### src/rtl/ecc_defs.sv
// rtl/ecc_defs.sv - shared secp256k1 field constants and sequencer state encoding
package ecc_defs;

  localparam int ECC_WIDTH = 256;
  localparam logic [ECC_WIDTH-1:0] ECC_P =
    256'hFFFFFFFFFFFFFFFFFFFFFFFFFFFFFFFFFFFFFFFFFFFFFFFFFFFFFFFEFFFFFC2F;

  typedef enum logic [1:0] {
    IDLE = 2'd0,
    LOAD = 2'd1,
    RUN  = 2'd2,
    DONE = 2'd3
  } ecc_state_e;

endpackage

### src/rtl/mod_add_red.sv
// rtl/mod_add_red.sv - combinational (x + y) mod P for x, y < P
module mod_add_red
  import ecc_defs::*;
#(
  parameter int               WIDTH = ECC_WIDTH,
  parameter logic [WIDTH-1:0] P     = ECC_P
) (
  input  logic [WIDTH-1:0] x_i,
  input  logic [WIDTH-1:0] y_i,
  output logic [WIDTH-1:0] s_o
);

  logic [WIDTH:0] sum;
  logic [WIDTH:0] sum_red;

  // Carry bit is kept so the compare sees the full sum before reduction.
  assign sum     = {1'b0, x_i} + {1'b0, y_i};
  assign sum_red = sum - {1'b0, P};
  assign s_o     = (sum >= {1'b0, P}) ? sum_red[WIDTH-1:0] : sum[WIDTH-1:0];

endmodule

### src/rtl/mod_mul_serial.sv
// rtl/mod_mul_serial.sv - bit-serial interleaved modular multiplier R = A*B mod P
// Optional MOD_MUL_SKIP_ZERO_EN starts the scan at the most-significant 1 of B.
module mod_mul_serial
  import ecc_defs::*;
#(
  parameter int               WIDTH = ECC_WIDTH,
  parameter logic [WIDTH-1:0] P     = ECC_P
) (
  input  logic             clk,
  input  logic             rst,
  input  logic             start,
  input  logic [WIDTH-1:0] A,
  input  logic [WIDTH-1:0] B,
  output logic             ready,
  output logic             busy,
  output logic             done,
  output logic [WIDTH-1:0] R
);

  localparam int IW = $clog2(WIDTH);

  ecc_state_e       state_q, state_d;
  logic [WIDTH-1:0] a_q, a_d;
  logic [WIDTH-1:0] b_q, b_d;
  logic [WIDTH-1:0] acc_q, acc_d;
  logic [IW-1:0]    idx_q, idx_d;
  logic [WIDTH-1:0] r_q, r_d;
  logic             done_q, done_d;

  logic [WIDTH-1:0] dbl;
  logic [WIDTH-1:0] dbl_plus_a;
  logic [WIDTH-1:0] a_red;

  mod_add_red #(.WIDTH(WIDTH), .P(P)) u_dbl (
    .x_i(acc_q),
    .y_i(acc_q),
    .s_o(dbl)
  );

  mod_add_red #(.WIDTH(WIDTH), .P(P)) u_acc (
    .x_i(dbl),
    .y_i(a_q),
    .s_o(dbl_plus_a)
  );

  // A < 2^WIDTH < 2P, so a single conditional subtract fully reduces it.
  assign a_red = (a_q >= P) ? (a_q - P) : a_q;

`ifdef MOD_MUL_SKIP_ZERO_EN
  logic [IW-1:0] msb_idx;

  always_comb begin
    msb_idx = '0;
    for (int i = 0; i < WIDTH; i++) begin
      if (b_q[i]) msb_idx = IW'(i);
    end
  end
`endif

  always_comb begin
    state_d = state_q;
    a_d     = a_q;
    b_d     = b_q;
    acc_d   = acc_q;
    idx_d   = idx_q;
    r_d     = r_q;
    done_d  = 1'b0;
    case (state_q)
      IDLE: begin
        if (start) begin
          a_d     = A;
          b_d     = B;
          state_d = LOAD;
        end
      end
      LOAD: begin
        a_d     = a_red;
        acc_d   = '0;
        state_d = RUN;
`ifdef MOD_MUL_SKIP_ZERO_EN
        idx_d = msb_idx;
        if (b_q == '0) state_d = DONE;
`else
        idx_d = IW'(WIDTH - 1);
`endif
      end
      RUN: begin
        acc_d = b_q[idx_q] ? dbl_plus_a : dbl;
        if (idx_q == '0) begin
          state_d = DONE;
        end else begin
          idx_d = idx_q - IW'(1);
        end
      end
      DONE: begin
        // Result and done are registered out of this state; a new start overlaps it.
        r_d    = acc_q;
        done_d = 1'b1;
        if (start) begin
          a_d     = A;
          b_d     = B;
          state_d = LOAD;
        end else begin
          state_d = IDLE;
        end
      end
      default: state_d = IDLE;
    endcase
  end

  always_ff @(posedge clk or posedge rst) begin
    if (rst) begin
      state_q <= IDLE;
      a_q     <= '0;
      b_q     <= '0;
      acc_q   <= '0;
      idx_q   <= '0;
      r_q     <= '0;
      done_q  <= 1'b0;
    end else begin
      state_q <= state_d;
      a_q     <= a_d;
      b_q     <= b_d;
      acc_q   <= acc_d;
      idx_q   <= idx_d;
      r_q     <= r_d;
      done_q  <= done_d;
    end
  end

  assign ready = (state_q == IDLE) || (state_q == DONE);
  assign busy  = (state_q == LOAD) || (state_q == RUN);
  assign done  = done_q;
  assign R     = r_q;

endmodule

### config.mk
export PLATFORM = asap7
export DESIGN_NAME = mod_mul_serial
export DESIGN_NICKNAME = d
export VERILOG_FILES = /design/src/rtl/ecc_defs.sv /design/src/rtl/mod_add_red.sv /design/src/rtl/mod_mul_serial.sv
export SDC_FILE = /design/constraint.sdc
export NUM_CORES = 2
export LEC_CHECK = 0
export ABC_AREA = 0
export BUFFER_PORTS_ARGS = -buffer_cell BUFx2_ASAP7_75t_R
export CAP_MARGIN = 15
export CORE_ASPECT_RATIO = 1.5
export CORE_MARGIN = 1
export CORE_UTILIZATION = 30
export CORNER = BC
export DETAILED_ROUTE_END_ITERATION = 10
export PLACE_DENSITY_LB_ADDON = 0.3
export SLEW_MARGIN = 15
export SYNTH_ARGS = -nofsm -noshare
export SYNTH_HDL_FRONTEND = slang
export SYNTH_HIERARCHICAL = 1
export SYNTH_MINIMUM_KEEP_SIZE = 0
export SYNTH_SLANG_ARGS = --single-unit
### constraint.sdc
# times in ps, capacitances in fF
create_clock -name clk -period 3820 [get_ports clk]
set_clock_uncertainty 10 [all_clocks]
set_input_delay 0 -clock clk [delete_from_list [all_inputs] [get_ports clk]]
set_output_delay 0 -clock clk [all_outputs]
set_load 1 [all_outputs]
==> reports/qor.yml <==
routed_via_density: 9.53
maxCapViolCount: 0
syn_area_um2: 2100
grt.total_usage_pct: 17.5
synth-xor-area-share_pct: 8.69
cts_tree: "done"
clockRootBuffer: "BUFx24"
antenna-diode-count: 0
finalMaxSlewViolations: 99
finalCriticalPeriod_ps: 1782
slew_headroom_pct: -17.4
m4_usage_pct: 4.10
use_m2_pct: 33.1
endpoint_kind: "flop"
crit_fanout: 46
slowest_delay_ps: 65
fin_tns_setup_ps: 0
wl_um: 119000
dieArea_um2: 7350
htree_levels: 2
finalNetCount: 24676
worst_slew_pin_slew_ps: 376
drc: 0
grt_pass1_wl_um: 148000
grt.overflow.total: 0
status: "finished, violations left"
holdCritPathClass: "in2reg"
start_kind: "flop"
drt-pass1-iter-count: 8
clkTransAtPathRegs_ps: 21
insertion_delay_ps: 121
cts_resized: 0
synth_comb_area_leader: "simple AND/OR/NAND/NOR gates"
cp.required_ps: 3892
grt_start_max_net_pins: 133
top_usage_layer: "M3"
numCtsBuffers: 55
die_w_um: 70.3
cp_slowest_cell: "OR5x1"
synth_seq_cells: 1035
cts.sinks: 1035
num_vias: 241523
drtAntennaViolNets: 0
final_cell_mix: "BUFx2, AND2x2, AO21x1"
setup_violations: 0
clock.fmax_mhz: 561
syn_inst: 17793
port_buffers: 773
finalCritPeriodShare_pct: 46.6
floorplan.io_pins: 774
seq_area_frac_synth_pct: 18.7
final_common_cell: "BUFx2"
arrival_ps: 1854
ys_types: 51
ys.warnings.count: 34
rsz0062_at_grt: "false"
start_util_pct: 30.1
m3_usage_pct: 37.0
rows: 379
hold_viol: 0
hpwl_um: 92300
place.gp.congestion: 0.805
ys.flop_type: "DFFASRHQNx1"
avgSynthCellArea_um2: 0.118
drive_gt1_share_pct: 49.8
wl_per_cell_um: 4.69
violations: "slew limit"
clock_path_buffers: 3
synth-compound-area-share_pct: 30.3
grt_pass1_vias: 190594
synth_fa_ha_area_share_pct: 2.57
drt-initial-drc-count: 8051
critPathKind: "reg2reg"
synthArstFlopShare_pct: 100
dieHeight_um: 105
cpMostUsedCell: "OR5x1"
coreArea_um2: 6990
syn_to_final_growth_pct: 23.8
synth-simple-area-share_pct: 35.1
layout make-up:
cell class | instances | area (um2)
Clock inverter | 30 | 7.46
Inverter | 1161 | 50.9
Multi-Input combinational cell | 14972 | 1610
Timing Repair Buffer | 5899 | 435
Tie cell | 1035 | 45.3
Sequential cell | 1035 | 392
Fill cell | 32561 | 4390
Clock buffer | 74 | 27.3
Tap cell | 1139 | 33.2
logic make-up after synthesis:
kind of cell / Yosys count
AOI/OAI and AO/OA: 5570
xor gates and xnor gates: 1138
adders and majority gates: 410
buffers and inverters: 1785
DFF: 1035
other: 1
and+or+nand+nor: 7854
worst max-delay path, delay by kind of cell (launching register included):
kind / cells / cell delay, ps
AND/OR/NAND/NOR: 19 / 750
flip-flops: 1 / 46
XOR/XNOR: 2 / 83
AO/OA/AOI/OAI: 15 / 445
buffers and inverters: 7 / 203
what timing repair did:
item	4_1_cts	5_1_grt
setup endpoints to repair	0	0
hold buffers	4065	969
hold endpoints to repair	1055	418
setup buffers	0	0
layer usage:
metal | part of all wire, % | wire length [um]
M2 | 28 | 33300
M3 | 48 | 56900
M4 | 12 | 14300
M5 | 11 | 13500
M6 | 0.15 | 182
M7 | 0.72 | 852
state kept, by name, summed over array words and instances (netlist names):
| signal | cells |
|---|---|
| R | 256 |
| done | 1 |
| acc_q | 256 |
| b_q | 256 |
| state_q | 2 |
| a_q | 256 |
| idx_q | 8 |
synth_stat cells, types with 440 or more instances:
library cell	number	area (um2)
AO21x1	1896	166
OR3x1	518	45.3
AOI21x1	440	51.3
DFFASRHQNx1	1035	392
BUFx2	529	38.6
AO221x1	505	73.6
OA21x2	1302	133
NAND2x1	1154	101
AND3x1	1398	122
AND4x1	928	94.7
AND2x2	2028	177
INVx1	1161	50.8
OR2x2	480	42.0
XOR2x2	702	113
per-stage QoR:
stage,setup WS (ps),utilization (%),instance area (um2),instances,hold WS [ps]
global route,2067,37.2,2600,25345,-3.27
finish,2038,37.2,2600,25345,6.10
floorplan,1806,-,2150,18827,-8.51
detailed placement,2123,31.5,2200,20201,6.41
CTS,2119,36.2,2530,24370,-94.3
global placement,2085,31.4,2200,20198,6.40
path summary, 6_finish.rpt:
kind / depth (start not counted) / endpoint / slack (ps) / from
worst max-delay path: 43 / acc_q[60]$_DFFE_PP0P_ / 2038 / acc_q[16]$_DFFE_PP0P_
worst min-delay path: 11 / b_q[170]$_DFFE_PP0P_ / 6 / B[170]
worst max register to register: 43 / acc_q[60]$_DFFE_PP0P_ / 2038 / acc_q[16]$_DFFE_PP0P_
worst min register to register: 2 / R[27]$_DFFE_PP0P_ / 28 / acc_q[27]$_DFFE_PP0P_
max in group asynchronous: 17 / b_q[232]$_DFFE_PP0P_ / 3387 / rst
min in group asynchronous: 13 / a_q[32]$_DFFE_PP0P_ / 51 / rst
Power is not shown: default switching activity piles up to over one toggle a cycle in this logic, so the estimate is an artifact.
